--- src/rtl/adc_avg_bank.sv ---
// adc_avg_bank: thirteen-channel ADC sample averager feeding a UART packet stage.
//
// Accumulates 2^AVG_LOG2 samples per channel from a time-multiplexed sample
// stream, then publishes the completed averages on thirteen registered
// outputs. Publishing is suppressed while `hold` (packet stage `send`) is high,
// so a transmitted frame never mixes old and new values.
//
// Ports:
//   clk, rst        rising-edge clock, asynchronous active-high reset
//   sample_valid    sample strobe (one sample per cycle)
//   sample_ch[3:0]  channel index, 0..12 legal, 13..15 flagged via err_ch
//   sample_data     14-bit unsigned ADC sample
//   hold            freeze request; no publishing while high
//   clr_flags       synchronous clear of overrun/err_ch (set wins)
//   avg_01..avg_13  published averages for channels 0..12
//   upd             one-cycle pulse on the edge the averages update
//   overrun         sticky: an unpublished average was overwritten
//   err_ch          sticky: a sample with an illegal channel was received
//
// Build option: define AVG_ROUND_EN for round-half-up averages; otherwise the
// result is truncated.

module adc_avg_bank #(
  parameter int unsigned AVG_LOG2 = 4
) (
  input  logic        clk,
  input  logic        rst,
  input  logic        sample_valid,
  input  logic [3:0]  sample_ch,
  input  logic [13:0] sample_data,
  input  logic        hold,
  input  logic        clr_flags,
  output logic [13:0] avg_01,
  output logic [13:0] avg_02,
  output logic [13:0] avg_03,
  output logic [13:0] avg_04,
  output logic [13:0] avg_05,
  output logic [13:0] avg_06,
  output logic [13:0] avg_07,
  output logic [13:0] avg_08,
  output logic [13:0] avg_09,
  output logic [13:0] avg_10,
  output logic [13:0] avg_11,
  output logic [13:0] avg_12,
  output logic [13:0] avg_13,
  output logic        upd,
  output logic        overrun,
  output logic        err_ch
);

  localparam int unsigned NCH = 13;
  localparam int unsigned AW  = 14 + AVG_LOG2;
  // One spare bit so the rounding constant can never wrap the sum.
  localparam int unsigned SW  = 15 + AVG_LOG2;
  localparam logic [AVG_LOG2-1:0] CMAX = '1;
`ifdef AVG_ROUND_EN
  localparam logic [SW-1:0] RND = SW'(1) << (AVG_LOG2 - 1);
`else
  localparam logic [SW-1:0] RND = '0;
`endif

  logic [AW-1:0]       acc [NCH];
  logic [AVG_LOG2-1:0] cnt [NCH];
  logic [13:0]         pnd [NCH];
  logic [13:0]         avg [NCH];
  logic [NCH-1:0]      pf;

  logic           legal;
  logic           illegal;
  logic [3:0]     sel;
  logic           last;
  logic [SW-1:0]  sum;
  logic [13:0]    result;
  logic           publish;
  logic           ov_set;
  logic [NCH-1:0] pf_next;

  // A single shared adder serves whichever channel is being sampled.
  always_comb begin
    legal   = sample_valid && (sample_ch <= 4'd12);
    illegal = sample_valid && (sample_ch > 4'd12);
    sel     = legal ? sample_ch : '0;
    last    = (cnt[sel] == CMAX);
    sum     = SW'(acc[sel]) + SW'(sample_data) + RND;
    result  = sum[AVG_LOG2 +: 14];
    publish = !hold && (|pf);
    // A pending channel publishes whenever publish is true, so a completion
    // only overwrites unpublished data when no publish happens on this edge.
    ov_set  = legal && last && pf[sel] && !publish;
    pf_next = publish ? '0 : pf;
    if (legal && last) pf_next[sel] = 1'b1;
  end

  always_ff @(posedge clk or posedge rst) begin
    if (rst) begin
      for (int unsigned i = 0; i < NCH; i++) begin
        acc[i] <= '0;
        cnt[i] <= '0;
        pnd[i] <= '0;
        avg[i] <= '0;
      end
      pf      <= '0;
      upd     <= 1'b0;
      overrun <= 1'b0;
      err_ch  <= 1'b0;
    end else begin
      upd <= publish;
      // Publish reads the pre-edge pnd, so a same-edge completion is not lost.
      for (int unsigned i = 0; i < NCH; i++) begin
        if (publish && pf[i]) avg[i] <= pnd[i];
      end
      pf <= pf_next;
      if (legal) begin
        if (last) begin
          pnd[sel] <= result;
          acc[sel] <= '0;
          cnt[sel] <= '0;
        end else begin
          acc[sel] <= acc[sel] + AW'(sample_data);
          cnt[sel] <= cnt[sel] + 1'b1;
        end
      end
      overrun <= ov_set  | (overrun & ~clr_flags);
      err_ch  <= illegal | (err_ch  & ~clr_flags);
    end
  end

  assign avg_01 = avg[0];
  assign avg_02 = avg[1];
  assign avg_03 = avg[2];
  assign avg_04 = avg[3];
  assign avg_05 = avg[4];
  assign avg_06 = avg[5];
  assign avg_07 = avg[6];
  assign avg_08 = avg[7];
  assign avg_09 = avg[8];
  assign avg_10 = avg[9];
  assign avg_11 = avg[10];
  assign avg_12 = avg[11];
  assign avg_13 = avg[12];

endmodule

--- config.mk ---
export PLATFORM = asap7
export DESIGN_NAME = adc_avg_bank
export DESIGN_NICKNAME = d
export VERILOG_FILES = /design/src/rtl/adc_avg_bank.sv
export SDC_FILE = /design/constraint.sdc
export NUM_CORES = 1
export LEC_CHECK = 0
export BUFFER_PORTS_ARGS = -buffer_cell BUFx2_ASAP7_75t_R
export CELL_PAD_IN_SITES_DETAIL_PLACEMENT = 0
export CELL_PAD_IN_SITES_GLOBAL_PLACEMENT = 1
export CORE_ASPECT_RATIO = 0.75
export CORE_UTILIZATION = 55
export CORNER = TC
export DETAILED_ROUTE_END_ITERATION = 8
export PLACE_DENSITY = 0.94
export SYNTH_ARGS = -nofsm -noshare
export SYNTH_HDL_FRONTEND = slang
export SYNTH_SLANG_ARGS = --single-unit
--- constraint.sdc ---
# times in ps, capacitances in fF
create_clock -name clk -period 3690 [get_ports clk]
set_input_delay 369 -clock clk [delete_from_list [all_inputs] [get_ports clk]]
set_output_delay 369 -clock clk [all_outputs]
set_load 0.5 [all_outputs]
==> flow_summary.yaml, run 1 <==
outcome:
  outcome: "finished clean"
synthesis:
  mappedNetlistArea_um2: 483
  synth-compound-area-share_pct: 22.2
  yosys.area_share.xor_xnor_pct: 0.899
  asyncSetResetFlopFracSynth_pct: 100
  synth_area_leaders: "DFFASRHQNx1 52%, OA21x2 7.0%, AO21x1 6.8%"
  synth.distinct_cells: 44
  seq_area_frac_synth_pct: 52.3
  synth-warning-count: 1
  synth_area_per_cell_um2: 0.153
  synth.largest_area_cell: "DFFASRHQNx1"
  yosys_register_bits: 666
  synth-adder-area-share_pct: 0.368
  post_synth_inst_count: 3166
  yosysTopAreaCellShare_pct: 52.3
  combinational_family_with_the_most_area_after_synthesis: "compound AO/OA/AOI/OAI gates"
  synth_simple_gate_area_share_pct: 17.7
  synth_ff_type: "DFFASRHQNx1"
setup_path:
  timing.critical_path.required_ps: 3762
  critPathLaunchType: "input port"
  worstPathMaxFanout: 68
  crit_arrival_ps: 1240
  critical-path-top-delay-family: "simple AND/OR/NAND/NOR gates"
  crit_buf_inv: 3
  critical_path.cell_chain: "BUFx2 > BUFx3 > AND2x4 > NAND2x1 > AO32x1 > AO21x1 > AO211x2 > OR3x1 > OR2x2 > BUFx3 > NOR2x1 > NOR2x1 > AO21x1"
  critical-path-slowest-cell: "NOR2x1"
  worst-setup-path-type: "input port to register"
  kind_of_end_point_of_the_critical_path: "register"
  worst_path_largest_cell_delay_ps: 155
place:
  place.detailed.instances: 4073
  gp_congestion: 0.603
  pre_cts_ws_ps: 2459
  io_buffer_count: 207
  dpl.hpwl_mm: 7.57
route:
  drc_errors: 0
  wl_m2_mm: 3.86
  antenna_left: 0
  number_of_detailed_route_iterations_in_the_first_pass: 5
  detail_route.wirelength_mm: 11.4
  drt-initial-drc-count: 1057
  detailroute.via_count: 33500
  post_drt_via_cell_ratio: 8.10
  m3RoutedLength_mm: 5.24
  detail_route.wl_per_cell_um: 2.76
  m4RoutedLength_mm: 2.04
clock_network:
  clock_latency_ps: 100
  post-cts-setup-buffer-count: 0
  cts.htree.levels: 2
  numCtsBuffers: 36
  clock_sink_count: 666
  clk_path_buf_depth: 3
  cts_hold_repair.buffers: 0
  clock_pin_transition_on_the_worst_setup_and_hold_timing_paths_ps: 17
  post_cts.resized_instances: 0
  cts_tree: "done"
  root_buffer: "BUFx8"
timing:
  tightestPinTransition_ps: 293
  postLayoutSetupSlackWorst_ps: 2522
  period_minus_slack_ps: 1168
  timing_max_transition_violations_final: 0
  setup_viol: 0
  fin_worst_skew_ps: 11.5
  grt_setup_unrepaired: "no"
  timing.max_slew.rel_slack_pct: 8.46
  report.final.hold_viol_count: 0
  finalCritPeriodShare_pct: 31.7
  tns_ps: 0
  max_freq_mhz: 856
pwr:
  p_leak_nw: 343
  total_power_uw: 766
  powerDensity_nw_per_um2: 1440
  ir_worst_vdd_uv: 510
global_route:
  largest_net_degree_at_the_start_of_global_routing: 116
  grt_pass1_wl_mm: 16.8
  grt_overflow: 0
  grt_use_total_pct: 13.4
  grt_pass1_vias: 28100
floorplan:
  chipHeight_um: 27.7
  boundaryPins: 208
  design.core.area_um2: 868
  area_of_the_die_um2: 1000
  start_util_pct: 55.7
  chipWidth_um: 36.2
  num_rows: 94
layout:
  final_net_count: 3900
  finish.cell_count_without_fillers: 4139
  layout-drive-gt1-share_pct: 23.0
  syn_to_final_growth_pct: 10.2
  post-route-util_pct: 61.4
  number_of_inserted_diodes: 0
  mostFrequentLayoutCells: "666 x DFFASRHQNx1, 666 x TIEHIx1, 374 x AO21x1"
min_path:
  hold_class: "register to register"
job:
  timing.max_cap.violations: 0
## per-layer routing
layer  GRT usage (%)  vias up  part of all wire (%)
M7                 0        -                     0
M6                 0        0                 0.044
M5              2.22       12                   2.4
M4              4.05      288                    18
M3              25.1     3331                    46
M2              35.0    18600                    34
M1                 -    11300                     -
## area by class of cell
| cell class | instances | area (um^2) |
|---|---|---|
| clock inverter | 20 | 2.35 |
| tie | 666 | 29.1 |
| clock buffer | 45 | 12.1 |
| sequential | 666 | 252 |
| tap | 236 | 6.88 |
| timing repair buffer | 239 | 18.4 |
| inverter | 279 | 12.3 |
| multi-input combinational | 1988 | 199 |
| fill | 4462 | 335 |
## state kept, by name, summed over array words and instances, names as in the netlist
signal,flops
acc,234
pnd,182
cnt,52
avg_01,14
avg_02,14
avg_03,14
avg_04,14
avg_05,14
avg_06,14
avg_07,14
avg_08,14
avg_09,14
avg_10,14
avg_11,14
avg_12,14
avg_13,14
pf,13
err_ch,1
overrun,1
upd,1
## power breakdown
group / total [mW] / leakage, nW / switching [mW] / internal [mW]
Clock: 0.149 / 21.1 / 0.0777 / 0.0717
Combinational: 0.264 / 199 / 0.137 / 0.127
Sequential: 0.352 / 123 / 0.0479 / 0.304
Total: 0.766 / 343 / 0.263 / 0.502
## Yosys cell counts, types with 20 or more instances
library cell / number
AOI21x1: 43
AO21x1: 374
AND2x2: 136
OAI22x1: 90
OA211x2: 37
OA21x2: 329
DFFASRHQNx1: 666
INVx1: 279
AND3x1: 81
AO221x1: 33
NOR2x1: 299
AND4x1: 20
NAND2x1: 318
BUFx2: 164
OR3x1: 67
BUFx3: 44
## final timing paths
kind	from	endpoint	slack [ps]	cells after the start
worst max register to register	cnt[13]	pnd[16]	3000	11
worst min-delay path	acc[207]	acc[207]	56	1
worst max-delay path	sample_valid	pnd[16]	2522	13
worst min register to register	acc[207]	acc[207]	56	1
min in group asynchronous	rst	pnd[146]	289	2
max in group asynchronous	rst	acc[7]	3107	4
## per-stage QoR
stage,cell area (um^2),hold WS [ps]
floorplan,512,53.8
global placement,518,56.1
detailed placement,518,56.7
CTS,532,56.2
global route,532,57.3
finish,532,56.3
## cell families after synthesis
kind of cell	count (synthesis)
adder cells (fa/ha/maj)	13
XOR/XNOR	27
other	1
AND/OR/NAND/NOR	961
buffers and inverters	511
flip-flops	666
AO/OA/AOI/OAI	987
Power figures use the tool's default switching activity.
==> run 2, diff against run 1 <==
--- a/config.mk
+++ b/config.mk
@@ -9,10 +9,10 @@
 export CELL_PAD_IN_SITES_DETAIL_PLACEMENT = 0
 export CELL_PAD_IN_SITES_GLOBAL_PLACEMENT = 1
 export CORE_ASPECT_RATIO = 0.75
-export CORE_UTILIZATION = 55
+export CORE_UTILIZATION = 46
 export CORNER = TC
 export DETAILED_ROUTE_END_ITERATION = 8
-export PLACE_DENSITY = 0.94
+export PLACE_DENSITY = 0.85
 export SYNTH_ARGS = -nofsm -noshare
 export SYNTH_HDL_FRONTEND = slang
 export SYNTH_SLANG_ARGS = --single-unit
==> constraint.sdc (replaced) <==
# times in ps, capacitances in fF
create_clock -name clk -period 990 [get_ports clk]
set_input_delay 99 -clock clk [delete_from_list [all_inputs] [get_ports clk]]
set_output_delay 99 -clock clk [all_outputs]
set_load 0.5 [all_outputs]
==> flow_summary.yaml, run 2 (synthesis gave the netlist of run 1 again) <==
place:
  dpl.hpwl_mm: 7.90
  gp_congestion: 0.592
  io_buffer_count: 207
floorplan:
  num_rows: 103
  area_of_the_die_um2: 1190
  design.core.area_um2: 1040
  boundaryPins: 208
  start_util_pct: 46.5
  chipHeight_um: 30.1
  chipWidth_um: 39.4
pwr:
  seq_power_share_pct: 45.6
  p_clk_share_pct: 19.9
  p_int_mw: 1.89
  powerDensity_nw_per_um2: 5340
  ir_worst_vdd_uv: 3060
  pwr-share-comb_pct: 34.5
  p_leak_nw: 350
  power.share.switching_pct: 34.0
  p_sw_uw: 974
route:
  antenna_left: 0
  detail_route.wl_per_cell_um: 2.84
  post_drt_via_cell_ratio: 7.98
  drc_errors: 0
  wl_m2_mm: 4.39
  drt-initial-drc-count: 1049
  m4RoutedLength_mm: 1.75
  detail_route.wirelength_mm: 11.9
  number_of_detailed_route_iterations_in_the_first_pass: 6
  m3RoutedLength_mm: 5.46
  detailroute.via_count: 33400
setup_path:
  critPathLaunchType: "input port"
  worst-setup-path-type: "input port to register"
  kind_of_end_point_of_the_critical_path: "register"
  worst_path_largest_cell_delay_ps: 108
  critical_path.most_common_cell: "NAND2x1"
  critical_path.cell_chain: "BUFx3 > AND2x4 > NAND2x1 > AO32x1 > AO21x1 > AO211x2 > OR3x1 > OR2x2 > INVx1 > OR4x1 > NAND2x1 > OA21x2"
  worstPathMaxFanout: 47
  critical-path-slowest-cell: "NAND2x1"
  timing.critical_path.required_ps: 1062
  crit_arrival_ps: 825
global_route:
  grt_pass1_wl_mm: 17.4
  grt_pass1_vias: 28200
  largest_net_degree_at_the_start_of_global_routing: 153
  grt_overflow: 0
  grt_use_total_pct: 11.7
layout:
  number_of_inserted_diodes: 0
  syn_to_final_growth_pct: 11.1
  largest_register_ffs: 234
  largest-register: "acc"
  final_net_count: 3927
  largest_registers: "acc x234, pnd x182, cnt x52"
  mostFrequentLayoutCells: "666 x DFFASRHQNx1, 666 x TIEHIx1, 374 x AO21x1"
  fillerInstances: 5122
  layout-drive-gt1-share_pct: 23.5
clock_network:
  root_buffer: "BUFx8"
  clock_latency_ps: 101
  clk_path_buf_depth: 3
  clock_sink_count: 666
  cts_tree: "done"
  clock_pin_transition_on_the_worst_setup_and_hold_timing_paths_ps: 17
  post-cts-setup-buffer-count: 0
  numCtsBuffers: 36
  cts.htree.levels: 2
  post_cts.resized_instances: 0
  cts_hold_repair.buffers: 0
timing:
  timing_max_transition_violations_final: 0
  grt_setup_unrepaired: "no"
  tns_ps: 0
  fin_worst_skew_ps: 12.8
  report.final.hold_viol_count: 0
  period_minus_slack_ps: 753
  finalCritPeriodShare_pct: 76.1
  max_freq_mhz: 1330
  tightestPinTransition_ps: 302
  setup_viol: 0
  whs_ps: 13.4
  timing.max_slew.rel_slack_pct: 5.74
outcome:
  outcome: "finished clean"
min_path:
  hold_class: "input port to async pin"
job:
  timing.max_cap.violations: 0
## run 2: changes by cell type in the layout (fill, tap and decap cells not counted), sizes merged
cell     delta
BUF        +33
CKINVDC     +1
INV         -8
## run 2: layer usage
layer | track usage [%] | part of all wire (%) | vias up
M3 | 22.0 | 46 | 2824
M4 | 3.33 | 15 | 266
M2 | 30.7 | 37 | 19000
M1 | - | - | 11300
M5 | 1.97 | 2.4 | 0
M7 | 0 | 0 | -
M6 | 0 | 0 | 0
## run 2: critical path: cells and delay by family
kind                   cells  cell delay (ps)
and+or+nand+nor            6              431
AOI/OAI and AO/OA          4              164
buffers and inverters      2               89
## run 2: final timing paths
kind	from	endpoint	slack, ps	depth (start not counted)
max	sample_ch[0]	acc[143]	237	12
min	rst	avg_10[1]	13	2
max reg2reg	acc[180]	acc[206]	415	15
min reg2reg	acc[49]	acc[49]	56	1
max in group asynchronous	rst	acc[113]	681	4
min in group clk	clr_flags	err_ch	41	3
## run 2: cell type report
| cell class | count | area (um^2) | area share [%] |
|---|---|---|---|
| flip-flops and latches | 666 | 252 | 47.0 |
| multi-input cells | 1988 | 199 | 37.1 |
| tie cells | 666 | 29.1 | 5.43 |
| repair buffers | 266 | 21.2 | 3.95 |
| clock buffers | 51 | 13.2 | 2.46 |
| inverters | 279 | 12.4 | 2.30 |
| well taps | 258 | 7.52 | 1.40 |
| clock inverters | 13 | 1.88 | 0.350 |
## run 2: power groups by stage
stage                     logic, mW  clock network (mW)  registers, mW
after global routing           1.04               0.595           1.32
after CTS                     0.987               0.572           1.31
after floorplan               0.822                   0           1.31
final                         0.990               0.571           1.31
after detailed placement      0.983                   0           1.32
after global placement        0.974                   0           1.32
## run 2: per-stage QoR
| stage | util [%] | setup WS, ps | cells | total power, mW | cell area, um^2 |
|---|---|---|---|---|---|
| 3_5_place_dp | 50.1 | 169 | 4122 | 2.31 | 521 |
| 2_1_floorplan | - | 277 | 3831 | 2.13 | 512 |
| 5_1_grt | 51.6 | 240 | 4187 | 2.95 | 537 |
| 4_1_cts | 51.6 | 271 | 4186 | 2.86 | 536 |
| 3_3_place_gp | 50.1 | 169 | 4122 | 2.30 | 521 |
| 6_report | 51.6 | 237 | 4187 | 2.87 | 537 |
==> run 3, diff against run 2 <==
--- a/config.mk
+++ b/config.mk
@@ -9,10 +9,10 @@
 export CELL_PAD_IN_SITES_DETAIL_PLACEMENT = 0
 export CELL_PAD_IN_SITES_GLOBAL_PLACEMENT = 1
 export CORE_ASPECT_RATIO = 0.75
-export CORE_UTILIZATION = 46
+export CORE_UTILIZATION = 51
 export CORNER = TC
 export DETAILED_ROUTE_END_ITERATION = 8
-export PLACE_DENSITY = 0.85
+export PLACE_DENSITY = 0.88
 export SYNTH_ARGS = -nofsm -noshare
 export SYNTH_HDL_FRONTEND = slang
 export SYNTH_SLANG_ARGS = --single-unit
==> constraint.sdc (replaced) <==
# times in ps, capacitances in fF
create_clock -name clk -period 770 [get_ports clk]
set_input_delay 77 -clock clk [delete_from_list [all_inputs] [get_ports clk]]
set_output_delay 77 -clock clk [all_outputs]
set_load 0.5 [all_outputs]
==> flow_summary.yaml, run 3 (synthesis gave the netlist of run 1 again) <==
job:
  timing.max_cap.violations: 0
timing:
  tightestPinTransition_ps: 307
  timing_max_transition_violations_final: 0
  period_minus_slack_ps: 635
  timing.max_slew.rel_slack_pct: 4.14
  finalCritPeriodShare_pct: 82.5
  fin_worst_skew_ps: 14.5
  setup_viol: 0
  max_freq_mhz: 1570
  report.final.hold_viol_count: 0
  whs_ps: 5.99
  tns_ps: 0
  grt_setup_unrepaired: "no"
  postLayoutSetupSlackWorst_ps: 135
place:
  pre_cts_ws_ps: 56.0
  place.detailed.instances: 4125
  gp_congestion: 0.613
  io_buffer_count: 207
  dpl.hpwl_mm: 8.04
route:
  m3RoutedLength_mm: 5.39
  wl_m2_mm: 4.27
  detail_route.wl_per_cell_um: 2.82
  drt-initial-drc-count: 974
  drc_errors: 0
  number_of_detailed_route_iterations_in_the_first_pass: 4
  antenna_left: 0
  detail_route.wirelength_mm: 11.8
  detailroute.via_count: 33700
  post_drt_via_cell_ratio: 8.04
  m4RoutedLength_mm: 1.83
clock_network:
  post-cts-setup-buffer-count: 0
  post_cts.resized_instances: 0
  cts_hold_repair.buffers: 0
  clk_path_buf_depth: 3
  cts_tree: "done"
  cts.htree.levels: 2
  root_buffer: "BUFx8"
  numCtsBuffers: 36
  clock_pin_transition_on_the_worst_setup_and_hold_timing_paths_ps: 17
  clock_sink_count: 666
  clock_latency_ps: 103
layout:
  largest-register: "acc"
  layout-drive-gt1-share_pct: 23.8
  largest_registers: "acc x234, pnd x182, cnt x52"
  number_of_inserted_diodes: 0
  syn_to_final_growth_pct: 11.0
  final_net_count: 3942
  mostFrequentLayoutCells: "666 x DFFASRHQNx1, 666 x TIEHIx1, 374 x AO21x1"
  fillerInstances: 4871
  finish.cell_count_without_fillers: 4187
  largest_register_ffs: 234
setup_path:
  kind_of_end_point_of_the_critical_path: "register"
  timing.critical_path.required_ps: 844
  crit_arrival_ps: 709
  timing.reg2reg.setup_slack_ps: 194
  worst_setup_sp: "sample_ch[3]"
  critPathLaunchType: "input port"
  rr_startpoint: "acc[180]"
  worstPathMaxFanout: 47
  worst-setup-path-type: "input port to register"
floorplan:
  boundaryPins: 208
  chipHeight_um: 28.7
  start_util_pct: 51.5
  area_of_the_die_um2: 1080
  chipWidth_um: 37.5
  num_rows: 98
  design.core.area_um2: 939
pwr:
  ir_worst_vdd_uv: 2340
  p_leak_nw: 351
  total_power_mw: 3.68
  powerDensity_nw_per_um2: 6860
global_route:
  grt_use_total_pct: 12.9
  grt_pass1_wl_mm: 17.2
  grt_pass1_vias: 28100
  grt_overflow: 0
  largest_net_degree_at_the_start_of_global_routing: 149
outcome:
  outcome: "finished clean"
min_path:
  hold_class: "input port to async pin"
==> run 3: changes by cell type in the layout (fill, tap and decap cells not counted), sizes merged <==
cell	before	now
BUF	317	329
CKINVDC	3	1
INV	289	291
==> run 3: stage by stage <==
stage	instance area [um^2]	utilization [%]
6_report	536	57.1
5_1_grt	536	57.1
4_1_cts	536	57.1
3_5_place_dp	522	55.6
3_3_place_gp	522	55.6
2_1_floorplan	512	-
==> run 3: final cells by class <==
cell class	instances	area (um^2)	share of cell area (%)
repair buffers	281	22.3	4.16
tie cells	666	29.1	5.43
well taps	246	7.17	1.34
multi-input cells	1988	199	37.1
inverters	279	12.3	2.30
clock buffers	48	12.7	2.36
flip-flops and latches	666	252	47.1
clock inverters	13	1.46	0.272
==> run 3: final timing paths <==
kind                            cells after the start   endpoint
worst max-delay path                               13   pnd[137]
worst min-delay path                                3  avg_05[5]
max in group asynchronous                           4   acc[106]
worst max register to register                     15   acc[224]
worst min register to register                      1   acc[175]
min in group clk                                    3    overrun
==> run 3: power by group <==
part           internal, mW  switching [mW]
clock                 0.353           0.361
sequential             1.46           0.230
combinational         0.615           0.664
total                  2.43            1.26
==> run 3: critical path, cell delays in order <==
cell and delay, ps:
BUFx2 35, NAND2x1 60, BUFx6f 48, OA211x2 58, AO21x1 22, OA211x2 33, OR4x1 48, XOR2x2 59
AND4x1 41, AND4x1 38, OR3x1 21, XNOR2x2 76, OA21x2 48
==> run 3: metal layers <==
layer | part of all wire [%] | vias to the layer above | track usage, %
M1 | - | 11400 | -
M2 | 36 | 19100 | 33.8
M3 | 46 | 2970 | 23.9
M4 | 16 | 275 | 3.92
M5 | 2.5 | 0 | 2.27
M6 | 0 | 0 | 0
M7 | 0 | - | 0
